<file path="src/rtl/morph_pkg.sv">
// morph_pkg: shared FSM states, mode/shape constants and channel compare helper
package morph_pkg;
  typedef enum logic [1:0] {FILL, RUN, FLUSH} state_t;
  localparam logic MODE_ERODE = 1'b1;
  localparam logic SHAPE_SQUARE = 1'b1;
  localparam logic [8:0] CROSS_MASK = 9'b010_111_010;
  localparam logic [8:0] SQUARE_MASK = 9'b111_111_111;
  localparam int SEL_W = 32;
  function automatic logic [SEL_W-1:0] ch_sel(input logic [SEL_W-1:0] a, input logic [SEL_W-1:0] b, input logic mode);
    return ((mode == MODE_ERODE) ? (b < a) : (b > a)) ? b : a;
  endfunction
  function automatic logic [8:0] tap_mask(input logic shape);
    return (shape == SHAPE_SQUARE) ? SQUARE_MASK : CROSS_MASK;
  endfunction
endpackage

</file>
<file path="src/rtl/morph_if.sv">
// morph_if: row-tap input and filtered-pixel output bundle
interface morph_if #(parameter int PIX_W = 24);
  logic valid_in, eol_in, mode_erode, shape_square, in_ready, valid_out, eol_out;
  logic [PIX_W-1:0] row_top, row_mid, row_bot, dout;
  modport master(output valid_in, eol_in, row_top, row_mid, row_bot, mode_erode, shape_square,
                 input in_ready, valid_out, eol_out, dout);
  modport slave(input valid_in, eol_in, row_top, row_mid, row_bot, mode_erode, shape_square,
                output in_ready, valid_out, eol_out, dout);
endinterface

</file>
<file path="src/rtl/morph_reduce.sv">
// morph_reduce: per-channel masked min/max over a 3x3 window
module morph_reduce
  import morph_pkg::*;
#(
  parameter int CH_W = 8,
  parameter int CHANNELS = 3,
  localparam int PIX_W = CH_W * CHANNELS
) (
  input  logic [PIX_W-1:0] win [9],
  input  logic [8:0]       mask,
  input  logic             erode,
  output logic [PIX_W-1:0] dout
);
  for (genvar k = 0; k < CHANNELS; k++) begin : g_ch
    logic [CH_W-1:0] acc;
    always_comb begin
      acc = erode ? '1 : '0;
      for (int i = 0; i < 9; i++)
        acc = mask[i] ? CH_W'(ch_sel(SEL_W'(acc), SEL_W'(win[i][k*CH_W +: CH_W]), erode)) : acc;
    end
    assign dout[k*CH_W +: CH_W] = acc;
  end
endmodule

</file>
<file path="src/rtl/morph_3x3_filter.sv">
// morph_3x3_filter: 3x3 dilate/erode with edge replication and per-line flush
module morph_3x3_filter
  import morph_pkg::*;
#(
  parameter int CH_W = 8,
  parameter int CHANNELS = 3,
  parameter int PIC_WIDTH = 250
) (
  input logic  clk,
  input logic  rst,
  morph_if.slave bus
);
  localparam int PIX_W = CH_W * CHANNELS;
  localparam int CNT_W = $clog2(PIC_WIDTH + 1);
  state_t state, state_nx;
  logic [CNT_W-1:0] cnt;
  logic [PIX_W-1:0] rin [3];
  logic [PIX_W-1:0] sl [3];
  logic [PIX_W-1:0] sc [3];
  logic [PIX_W-1:0] sr [3];
  logic [PIX_W-1:0] win [9];
  logic [PIX_W-1:0] red;
  logic acc_in, last_in, pend, pend_eol, mode_q, shape_q;
  assign rin[0] = bus.row_top;
  assign rin[1] = bus.row_mid;
  assign rin[2] = bus.row_bot;
  assign bus.in_ready = state != FLUSH;
  assign acc_in = bus.valid_in && bus.in_ready;
  assign last_in = bus.eol_in || cnt == CNT_W'(PIC_WIDTH - 1);
  always_comb begin
    state_nx = state == FLUSH ? FILL : acc_in ? (last_in ? FLUSH : RUN) : state;
  end
  always_ff @(posedge clk) begin
    if (rst) begin
      state <= FILL;
      cnt <= '0;
      pend <= 1'b0;
      pend_eol <= 1'b0;
      mode_q <= 1'b0;
      shape_q <= 1'b0;
      bus.valid_out <= 1'b0;
      bus.eol_out <= 1'b0;
      bus.dout <= '0;
    end else begin
      state <= state_nx;
      cnt <= state == FLUSH ? '0 : acc_in ? cnt + 1'b1 : cnt;
      pend <= (acc_in && state == RUN) || state == FLUSH;
      pend_eol <= state == FLUSH;
      bus.valid_out <= pend;
      bus.eol_out <= pend_eol;
      if (pend) bus.dout <= red;
      if (acc_in && state == FILL) begin
        mode_q <= bus.mode_erode;
        shape_q <= bus.shape_square;
      end
    end
  end
  always_ff @(posedge clk) begin
    for (int i = 0; i < 3; i++) begin
      if (state == FLUSH) begin
        sl[i] <= sc[i];
        sc[i] <= sr[i];
      end else if (acc_in) begin
        sl[i] <= sc[i];
        sc[i] <= state == FILL ? rin[i] : sr[i];
        sr[i] <= rin[i];
      end
    end
  end
  for (genvar j = 0; j < 3; j++) begin : g_win
    assign win[3*j]   = sl[j];
    assign win[3*j+1] = sc[j];
    assign win[3*j+2] = sr[j];
  end
  morph_reduce #(.CH_W(CH_W), .CHANNELS(CHANNELS)) u_reduce (
    .win  (win),
    .mask (tap_mask(shape_q)),
    .erode(mode_q),
    .dout (red)
  );
endmodule

</file>
<file path="src/flat_wrapper.sv">
// flat-port wrapper written by rule: the top's interface ports become plain ports
module morph_3x3_filter_flat import morph_pkg::*;
#(
  parameter int CH_W = 8,
  parameter int CHANNELS = 3,
  parameter int PIC_WIDTH = 250
)
  (clk, rst, bus_valid_in, bus_eol_in, bus_row_top, bus_row_mid, bus_row_bot, bus_mode_erode, bus_shape_square, bus_in_ready, bus_valid_out, bus_eol_out, bus_dout);
  morph_if #(.PIX_W(24)) bus_i ();
  input logic clk;
  input logic rst;
  input wire logic [$bits(bus_i.valid_in)-1:0] bus_valid_in;
  input wire logic [$bits(bus_i.eol_in)-1:0] bus_eol_in;
  input wire logic [$bits(bus_i.row_top)-1:0] bus_row_top;
  input wire logic [$bits(bus_i.row_mid)-1:0] bus_row_mid;
  input wire logic [$bits(bus_i.row_bot)-1:0] bus_row_bot;
  input wire logic [$bits(bus_i.mode_erode)-1:0] bus_mode_erode;
  input wire logic [$bits(bus_i.shape_square)-1:0] bus_shape_square;
  output wire logic [$bits(bus_i.in_ready)-1:0] bus_in_ready;
  output wire logic [$bits(bus_i.valid_out)-1:0] bus_valid_out;
  output wire logic [$bits(bus_i.eol_out)-1:0] bus_eol_out;
  output wire logic [$bits(bus_i.dout)-1:0] bus_dout;
  assign bus_i.valid_in = bus_valid_in;
  assign bus_i.eol_in = bus_eol_in;
  assign bus_i.row_top = bus_row_top;
  assign bus_i.row_mid = bus_row_mid;
  assign bus_i.row_bot = bus_row_bot;
  assign bus_i.mode_erode = bus_mode_erode;
  assign bus_i.shape_square = bus_shape_square;
  assign bus_in_ready = bus_i.in_ready;
  assign bus_valid_out = bus_i.valid_out;
  assign bus_eol_out = bus_i.eol_out;
  assign bus_dout = bus_i.dout;
  morph_3x3_filter #(.CH_W(CH_W), .CHANNELS(CHANNELS), .PIC_WIDTH(PIC_WIDTH)) u_core (.clk(clk), .rst(rst), .bus(bus_i));
endmodule
</file>
<file path="config.mk">
export PLATFORM = ihp-sg13g2
export DESIGN_NAME = morph_3x3_filter_flat
export DESIGN_NICKNAME = d
export VERILOG_FILES = /design/src/rtl/morph_pkg.sv /design/src/rtl/morph_if.sv /design/src/rtl/morph_reduce.sv /design/src/rtl/morph_3x3_filter.sv /design/src/flat_wrapper.sv
export SDC_FILE = /design/constraint.sdc
export NUM_CORES = 1
export LEC_CHECK = 0
export ABC_CLOCK_PERIOD_IN_PS = 24700
export BUFFER_PORTS_ARGS = -buffer_cell sg13g2_buf_2
export CAP_MARGIN = 0
export CORE_ASPECT_RATIO = 0.7
export CORE_MARGIN = 30
export CORE_UTILIZATION = 48
export DETAILED_ROUTE_END_ITERATION = 7
export HOLD_SLACK_MARGIN = 0.1
export SYNTH_ARGS = -nofsm -noshare
export SYNTH_HDL_FRONTEND = slang
export SYNTH_SLANG_ARGS = --single-unit
</file>
<file path="constraint.sdc">
create_clock -name clk -period 24.7 [get_ports clk]
set_input_delay 4.94 -clock clk [delete_from_list [all_inputs] [get_ports clk]]
set_output_delay 4.94 -clock clk [all_outputs]
set_load 0.05 [all_outputs]
</file>
==> results.yml, run 1 <==
run_status:
  outcome: "finished, final reports clean"
critical_path:
  cp_common_cell: "buf_1"
  crit_required_ps: 24850
  crit_path_start_kind: "register"
  arrival_ps: 11050
  r2r-start: "u_core.shape_q"
  endpoint_kind: "register"
  critPathKind: "register to register"
  cp-startpoint: "u_core.shape_q"
  cp_slowest_cell: "o21ai_1"
  slowest_delay_ps: 430
  cp_max_fo: 8
placement:
  post_dp_cell_area_mm2: 0.0455
  io_buffer_count: 104
  dp.final_hpwl_um: 80800
  dpl.cell_count: 3656
  gp_congestion: 0.471
route:
  ant_nets: 0
  wl_metal2_um: 51000
  wl_per_cell_um: 27.2
  via_count: 24000
  wl_um: 100000
  drtIter0Drc: 1078
  drc: 0
  first_pass_iters: 5
  metal4WireLength_um: 2460
  via_per_inst: 6.50
  wl_metal3_um: 46900
pwr:
  peakVddDrop_mv: 2.03
  combPwrFrac_pct: 55.9
  power.internal_w: 0.00148
  seq_power_share_pct: 28.7
  pwr_density_cell_mw_per_mm2: 51.7
  power.leakage_nw: 3160
  switching_share_pct: 39.6
  p_sw_w: 0.000970
  clkPwrFrac_pct: 15.4
timing:
  relSlewSlack_pct: 68.5
  slew_viol_final: 0
  min_period_ps: 10900
  worst_clock_skew_ps: 6.45
  fmax_ghz: 0.0917
  rsz0062_at_grt: "no"
  timing.setup.tns_ps: 0
  finalSetupViolCount: 0
  drv_fanout: 0
  finalCritPeriodShare_pct: 44.1
  worstMarginPinSlew_ps: 791
  finalHoldViolCount: 0
cells_and_area:
  multi_input_area_mm2: 0.0274
  area_delta_synth_final_pct: 2.26
  postLayoutCellArea_mm2: 0.0474
  fin_nets: 3777
  stdcell_count: 3697
  antennaDiodeCount: 0
  register_area_mm2: 0.0125
  post_route_cells_drive_above_1_share_pct: 6.11
  n_fill_cell: 5860
die:
  dieArea_mm2: 0.138
  tap_cells: 0
  std_cell_rows: 68
  start_util_pct: 48.6
  chipHeight_um: 320
  io_pins: 105
  die_w_um: 431
  fp.coreArea_mm2: 0.0952
worst_hold_path:
  holdCritStartpoint: "u_core.pend_eol"
  hp-class: "register to register"
global_route:
  grt_pass1_wl_um: 156000
  grt_max_degree: 9
  grt_pass1_vias: 24000
  track_usage_pct: 9.20
  antenna_found_initial: 1
  grt_overflow: 0
synthesis:
  ys.flop_type: "dfrbpq_1"
  synth_cell_type_count: 42
  ys_ff_latch: 256
  synth_seq_area_share_pct: 27.1
  ys.warnings.count: 2
  syn-instance-count: 3564
  syn_avg_cell_area_um2: 13.0
  syn_area_mm2: 0.0463
clocking:
  htreeDepth: 3
  numCtsBuffers: 41
  clk_pin_slew_ps: 20
  clock_sinks: 256
  clockRootBuffer: "buf_16"
  insertion_delay_ps: 270
  cts_resized: 0
  clock_path_buffers: 3
  cts_tree: "done"
  cts_setup_buffers: 0
  cts_hold_buf: 0
run:
  maxCapViolCount: 0
sequential cells by signal, indices dropped and copies added (netlist names), 2 cells and up:
register,count
u_core.sr,72
u_core.sc,72
u_core.bus.dout,24
u_core.state,2
u_core.sl,72
u_core.cnt,8
layout by cell type (no fill, tap or decap), types with 8 or more instances in the layout:
cell | Yosys | routed
nor4_2 | 17 | 17
a21oi_1 | 235 | 235
and3_2 | 10 | 10
or3_1 | 42 | 42
a22oi_1 | 68 | 68
a221oi_1 | 139 | 139
xor2_1 | 26 | 26
nor4_1 | 37 | 37
a21o_1 | 73 | 73
and4_1 | 33 | 33
nand3b_1 | 21 | 21
nand4_1 | 59 | 59
nand2b_1 | 42 | 42
nor2b_1 | 51 | 51
and3_1 | 21 | 21
nor3_1 | 101 | 101
nor2_1 | 311 | 311
dfrbpq_1 | 256 | 256
buf_16 | 7 | 41
buf_1 | 266 | 228
xnor2_1 | 86 | 86
o21ai_1 | 379 | 379
mux2_1 | 211 | 211
nand3_1 | 109 | 109
or2_1 | 23 | 23
nand2_1 | 370 | 370
buf_2 | 102 | 104
and2_1 | 68 | 68
tiehi | 1 | 256
mux2_2 | 8 | 8
a21oi_2 | 15 | 15
or4_1 | 24 | 24
inv_1 | 202 | 202
cells in the mapped netlist (26+ instances only):
cell	instances	area, um2
buf_8	38	896
and2_1	68	617
inv_1	202	1100
dfrbpq_1	256	12500
nor4_1	37	403
and4_1	33	479
nor3_1	101	916
a21o_1	73	927
nand2b_1	42	381
nand4_1	59	642
nor2_1	311	2260
nand3_1	109	989
a22oi_1	68	738
buf_1	266	1930
xnor2_1	86	1250
a221oi_1	139	2020
nand2_1	370	2690
o21ai_1	379	3440
buf_2	102	925
buf_4	82	1190
a21oi_1	235	2130
nor2b_1	51	463
mux2_1	211	3830
or3_1	42	533
xor2_1	26	377
power by group through the flow:
| stage | clock (W) | sequential [W] | combinational, W |
|---|---|---|---|
| floorplan | 0 | 0.000661 | 0.00132 |
| global placement | 0 | 0.000707 | 0.00133 |
| detailed placement | 0 | 0.000707 | 0.00134 |
| CTS | 0.000380 | 0.000703 | 0.00135 |
| global route | 0.000396 | 0.000712 | 0.00150 |
| finish | 0.000378 | 0.000704 | 0.00137 |
cells by family after synthesis:
group	Yosys count	share of synthesized area, %
other	1	0.0157
AO/OA/AOI/OAI	910	20.5
flip-flops	256	27.1
buffers and inverters	703	13.8
AND/OR/NAND/NOR	1363	26.5
XOR/XNOR	112	3.51
multiplexers	219	8.61
final cells by class:
class	instances	share of cell area [%]
clock buffers	41	3.93
tie cells	256	3.92
flip-flops and latches	256	26.5
multi-input cells	2604	57.8
inverters	208	2.41
repair buffers	332	5.49
per-layer routing:
| layer | GRT usage, % | part of all wire [%] |
|---|---|---|
| Metal4 | 0.00302 | 2.4 |
| Metal2 | 21.2 | 51 |
| Metal3 | 16.0 | 47 |
| Metal5 | 0.0247 | 0.14 |
through the flow:
stage	power, W	worst slack, ps	hold WS (ps)	util (%)
detailed placement	0.00205	13930	252	47.8
global route	0.00261	13010	269	49.7
global placement	0.00204	14150	253	47.8
CTS	0.00243	13880	260	49.7
floorplan	0.00198	16810	246	-
finish	0.00245	13800	259	49.7
critical path: cells and delay by family (launching register included):
family	cells	cell delay (ps)
compound gates	17	3930
xor+xnor	1	180
buf+inv	10	2190
flops	1	190
mux	6	1440
simple gates	20	2860
path summary, 6_finish.rpt:
kind                                           end  slack, ps  cells past startpoint
worst max-delay path            u_core.bus.dout[8]      13800                     54
worst min-delay path            u_core.bus.eol_out        260                      1
worst max register to register  u_core.bus.dout[8]      13800                     54
worst min register to register  u_core.bus.eol_out        260                      1
No activity file was read; power rests on OpenSTA's default activity.
==> inputs of run 2 (changes only) <==
--- a/config.mk
+++ b/config.mk
@@ -5,7 +5,7 @@
 export SDC_FILE = /design/constraint.sdc
 export NUM_CORES = 1
 export LEC_CHECK = 0
-export ABC_CLOCK_PERIOD_IN_PS = 24700
+export ABC_CLOCK_PERIOD_IN_PS = 10170
 export BUFFER_PORTS_ARGS = -buffer_cell sg13g2_buf_2
 export CAP_MARGIN = 0
 export CORE_ASPECT_RATIO = 0.7
==> constraint.sdc (replaced) <==
create_clock -name clk -period 10.17 [get_ports clk]
set_input_delay 2.034 -clock clk [delete_from_list [all_inputs] [get_ports clk]]
set_output_delay 2.034 -clock clk [all_outputs]
set_load 0.05 [all_outputs]
==> results.yml, run 2 (synthesis results as in run 1) <==
critical_path:
  r2r-start: "u_core.sc[0][5]"
  cp_common_cell: "buf_1"
  cp-startpoint: "u_core.sc[0][5]"
  endpoint_kind: "register"
  crit_path_start_kind: "register"
  slowest_delay_ps: 300
  cp_slowest_cell: "mux2_2"
  critPathKind: "register to register"
  crit_required_ps: 10320
  cp_max_fo: 8
  arrival_ps: 9730
cells_and_area:
  register_area_mm2: 0.0125
  largestRegisters: "u_core.sc: 72 flops, u_core.sl: 72 flops, u_core.sr: 72 flops"
  layout_commonest_cell: "o21ai_1"
  antennaDiodeCount: 0
  fin_nets: 3822
  area_delta_synth_final_pct: 3.09
  multi_input_area_mm2: 0.0274
  post_route_cells_drive_above_1_share_pct: 6.57
  layout_common_cells: "o21ai_1 (379), nand2_1 (369), nor2_1 (310)"
  n_fill_cell: 5749
pwr:
  clkPwrFrac_pct: 15.1
  peakVddDrop_mv: 8.79
  power.internal_w: 0.00362
  p_sw_w: 0.00238
  power.leakage_nw: 3170
  total_power_w: 0.00600
  pwr_density_cell_mw_per_mm2: 126
  seq_power_share_pct: 28.4
  switching_share_pct: 39.6
  combPwrFrac_pct: 56.4
worst_hold_path:
  hp-class: "register to register"
  holdCritStartpoint: "u_core.pend_eol"
run_status:
  outcome: "finished, final reports clean"
timing:
  worstMarginPinSlew_ps: 561
  worst_clock_skew_ps: 6.99
  fmax_ghz: 0.104
  relSlewSlack_pct: 77.6
  drv_fanout: 0
  finalSetupViolCount: 0
  finalCritPeriodShare_pct: 94.2
  min_period_ps: 9580
  finalHoldViolCount: 0
  slew_viol_final: 0
  hold-worst-slack_ps: 258
global_route:
  track_usage_pct: 9.20
  grt_overflow: 0
  grt_max_degree: 9
  grt_pass1_wl_um: 157000
  antenna_found_initial: 2
  grt_pass1_vias: 24200
die:
  io_pins: 105
  start_util_pct: 48.6
  std_cell_rows: 68
  fp.coreArea_mm2: 0.0952
  chipHeight_um: 320
  dieArea_mm2: 0.138
  die_w_um: 431
  tap_cells: 0
route:
  wl_um: 101000
  wl_per_cell_um: 27.0
  via_count: 24300
  first_pass_iters: 5
  drtIter0Drc: 1343
  via_per_inst: 6.49
  ant_nets: 0
  drc: 0
run:
  maxCapViolCount: 0
clocking:
  cts_hold_buf: 0
  clock_sinks: 256
  clockRootBuffer: "buf_16"
  numCtsBuffers: 41
  insertion_delay_ps: 270
  clock_path_buffers: 3
  cts_tree: "done"
  htreeDepth: 3
  clk_pin_slew_ps: 20
placement:
  dp.final_hpwl_um: 81200
  gp_congestion: 0.479
  io_buffer_count: 104
==> run 2: per-layer routing <==
layer   routed length (um)  track usage (%)
Metal2               50500             21.2
Metal3               47600             16.0
Metal4                2840           0.0242
Metal5                  52                0
==> run 2: repair_timing <==
item / in CTS / in global routing
setup endpoints to repair: 5 / 24
setup buffers: 2 / 34
pin swaps: 1 / 15
resized for setup: 0 / 9
==> run 2: final cells by class <==
type / instances / share of cell area, %
repair buffers: 377 / 6.21
flip-flops and latches: 256 / 26.3
multi-input cells: 2604 / 57.3
clock buffers: 41 / 3.90
inverters: 208 / 2.39
tie cells: 256 / 3.89
==> run 2: path summary, 6_finish.rpt <==
path                            depth (start not counted)  slack (ps)            endpoint
worst max-delay path                                   57         590  u_core.bus.dout[4]
worst min-delay path                                    1         260  u_core.bus.eol_out
worst max register to register                         57         590  u_core.bus.dout[4]
worst min register to register                          1         260  u_core.bus.eol_out
==> run 2: worst max-delay path: cells and delay by family, from the launching register on <==
kind,cells,cell delay [ps]
flops,1,190
xor+xnor,2,270
mux,8,1860
compound gates,17,2760
simple gates,18,2540
buf+inv,12,1850
==> run 2: power by group through the flow <==
stage                     logic, W  registers [W]  clock network (W)
after global routing       0.00370        0.00173           0.000959
after CTS                  0.00328        0.00171           0.000918
after global placement     0.00325        0.00172                  0
final                      0.00339        0.00171           0.000909
after detailed placement   0.00326        0.00172                  0
after floorplan            0.00320        0.00161                  0
==> run 2: stage by stage <==
step / instance area [um2] / utilization, % / cells / setup slack [ps] / TNS, ps
global placement: 45600 / 47.8 / 3665 / -1.01 / -1.01
finish: 47700 / 50.1 / 3742 / 588 / 0
detailed placement: 45600 / 47.8 / 3665 / -68.7 / -213
floorplan: 48200 / - / 3819 / 2280 / 0
CTS: 47500 / 49.8 / 3708 / 105 / 0
global route: 47700 / 50.1 / 3742 / -23.1 / -23.1
==> inputs of run 3 (changes only) <==
--- a/config.mk
+++ b/config.mk
@@ -8,11 +8,14 @@
 export ABC_CLOCK_PERIOD_IN_PS = 10170
 export BUFFER_PORTS_ARGS = -buffer_cell sg13g2_buf_2
 export CAP_MARGIN = 0
-export CORE_ASPECT_RATIO = 0.7
+export CELL_PAD_IN_SITES_DETAIL_PLACEMENT = 0
+export CELL_PAD_IN_SITES_GLOBAL_PLACEMENT = 1
+export CORE_ASPECT_RATIO = 0.6
 export CORE_MARGIN = 30
-export CORE_UTILIZATION = 48
+export CORE_UTILIZATION = 30
 export DETAILED_ROUTE_END_ITERATION = 7
 export HOLD_SLACK_MARGIN = 0.1
+export PLACE_DENSITY_LB_ADDON = 0.1
 export SYNTH_ARGS = -nofsm -noshare
 export SYNTH_HDL_FRONTEND = slang
 export SYNTH_SLANG_ARGS = --single-unit
==> results.yml, run 3 (synthesis results as in run 1) <==
run_status:
  outcome: "finished, final reports clean"
critical_path:
  endpoint_kind: "register"
  slowest_delay_ps: 290
  cp-startpoint: "u_core.shape_q"
  cp_slowest_cell: "mux2_2"
  r2r-start: "u_core.shape_q"
  cp_max_fo: 8
  timing.reg2reg.setup_slack_ps: 640
  critPathTopFamily: "simple AND/OR/NAND/NOR gates"
  arrival_ps: 9700
  critPathKind: "register to register"
  crit_buf_inv: 14
  crit_path_start_kind: "register"
  crit_required_ps: 10350
  cp_common_cell: "buf_1"
clocking:
  clock_path_buffers: 3
  htreeDepth: 3
  cts_hold_buf: 0
  cts_tree: "done"
  clockRootBuffer: "buf_16"
  insertion_delay_ps: 300
  clock_sinks: 256
  numCtsBuffers: 41
  clk_pin_slew_ps: 30
pwr:
  pwr_density_cell_mw_per_mm2: 128
  peakVddDrop_mv: 2.05
  power.leakage_nw: 6720
timing:
  finalCritPeriodShare_pct: 93.7
  hold-worst-slack_ps: 265
  min_period_ps: 9530
  drv_fanout: 0
  relSlewSlack_pct: 77.8
  finalHoldViolCount: 0
  fmax_ghz: 0.105
  finalSetupViolCount: 0
  layout_setup_ws_ps: 644
  slew_viol_final: 0
  worst_clock_skew_ps: 12.3
  worstMarginPinSlew_ps: 556
global_route:
  grt_pass1_vias: 25100
  grt_max_degree: 9
  grt_overflow: 0
  antenna_found_initial: 2
  track_usage_pct: 7.34
  grt_pass1_wl_um: 179000
route:
  first_pass_iters: 5
  wl_per_cell_um: 31.8
  ant_nets: 0
  drtIter0Drc: 1170
  via_count: 24500
  via_per_inst: 6.51
  wl_um: 120000
  drc: 0
die:
  std_cell_rows: 80
  start_util_pct: 30.2
  dieArea_mm2: 0.207
  io_pins: 105
  chipHeight_um: 364
  die_w_um: 567
  tap_cells: 0
  fp.coreArea_mm2: 0.153
cells_and_area:
  layout_common_cells: "o21ai_1 (379), nand2_1 (370), nor2_1 (310)"
  largestRegisters: "u_core.sc: 72 flops, u_core.sl: 72 flops, u_core.sr: 72 flops"
  post_route_cells_drive_above_1_share_pct: 6.96
  area_delta_synth_final_pct: 3.56
  antennaDiodeCount: 0
  layout_commonest_cell: "o21ai_1"
  postLayoutCellArea_mm2: 0.0480
  fin_nets: 3845
placement:
  dp_slack_ps: -74.8
  dp.final_hpwl_um: 97200
  post_dp_cell_area_mm2: 0.0456
  io_buffer_count: 104
  gp_congestion: 0.482
run:
  maxCapViolCount: 0
worst_hold_path:
  hp-class: "register to register"
  holdCritStartpoint: "u_core.pend_eol"
==> run 3: worst reg2reg max path: cells and delay by family, from the launching register on <==
| kind | cells | stage delay [ps] |
|---|---|---|
| buffers and inverters | 14 | 2210 |
| muxes | 7 | 1540 |
| AOI/OAI and AO/OA | 15 | 2370 |
| and+or+nand+nor | 20 | 2860 |
| DFF | 1 | 210 |
| xor gates and xnor gates | 2 | 220 |
==> run 3: layout make-up <==
class	count	area [um2]
fillers	10600	105000
inverters	208	1140
tie cells	256	1860
flip-flops and latches	256	12500
multi-input cells	2604	27400
clock buffers	41	1860
repair buffers	400	3170
==> run 3: worst paths after layout <==
kind,endpoint,cells after the start
setup / recovery,u_core.bus.dout[1],58
hold / removal,u_core.bus.eol_out,1
hold reg to reg,u_core.bus.eol_out,1
setup reg to reg,u_core.bus.dout[1],58
==> run 3: power breakdown <==
part,internal [W],switching (W)
registers,0.00156,0.000159
clock network,0.000587,0.000337
logic,0.00150,0.00199
==> run 3: layer usage <==
layer / track usage (%) / routed length [um]
Metal5: 0 / 11
Metal4: 0.0862 / 2480
Metal3: 14.0 / 60700
Metal2: 15.4 / 56400
==> run 3: what timing repair did <==
action | CTS | global route
setup buffers | 2 | 53
gates resized for setup | 0 | 17
setup endpoints to repair | 5 | 24
pin swaps | 1 | 27
hold endpoints to repair | 0 | 0
==> run 3: through the flow <==
step | utilization (%) | std cells | setup TNS, ps | total power (W)
finish | 31.3 | 3765 | 0 | 0.00614
global route | 31.3 | 3765 | -164 | 0.00659
CTS | 31.0 | 3712 | 0 | 0.00607
detailed placement | 29.8 | 3669 | -308 | 0.00510
global placement | 29.8 | 3669 | 0 | 0.00509
floorplan | - | 3819 | 0 | 0.00480
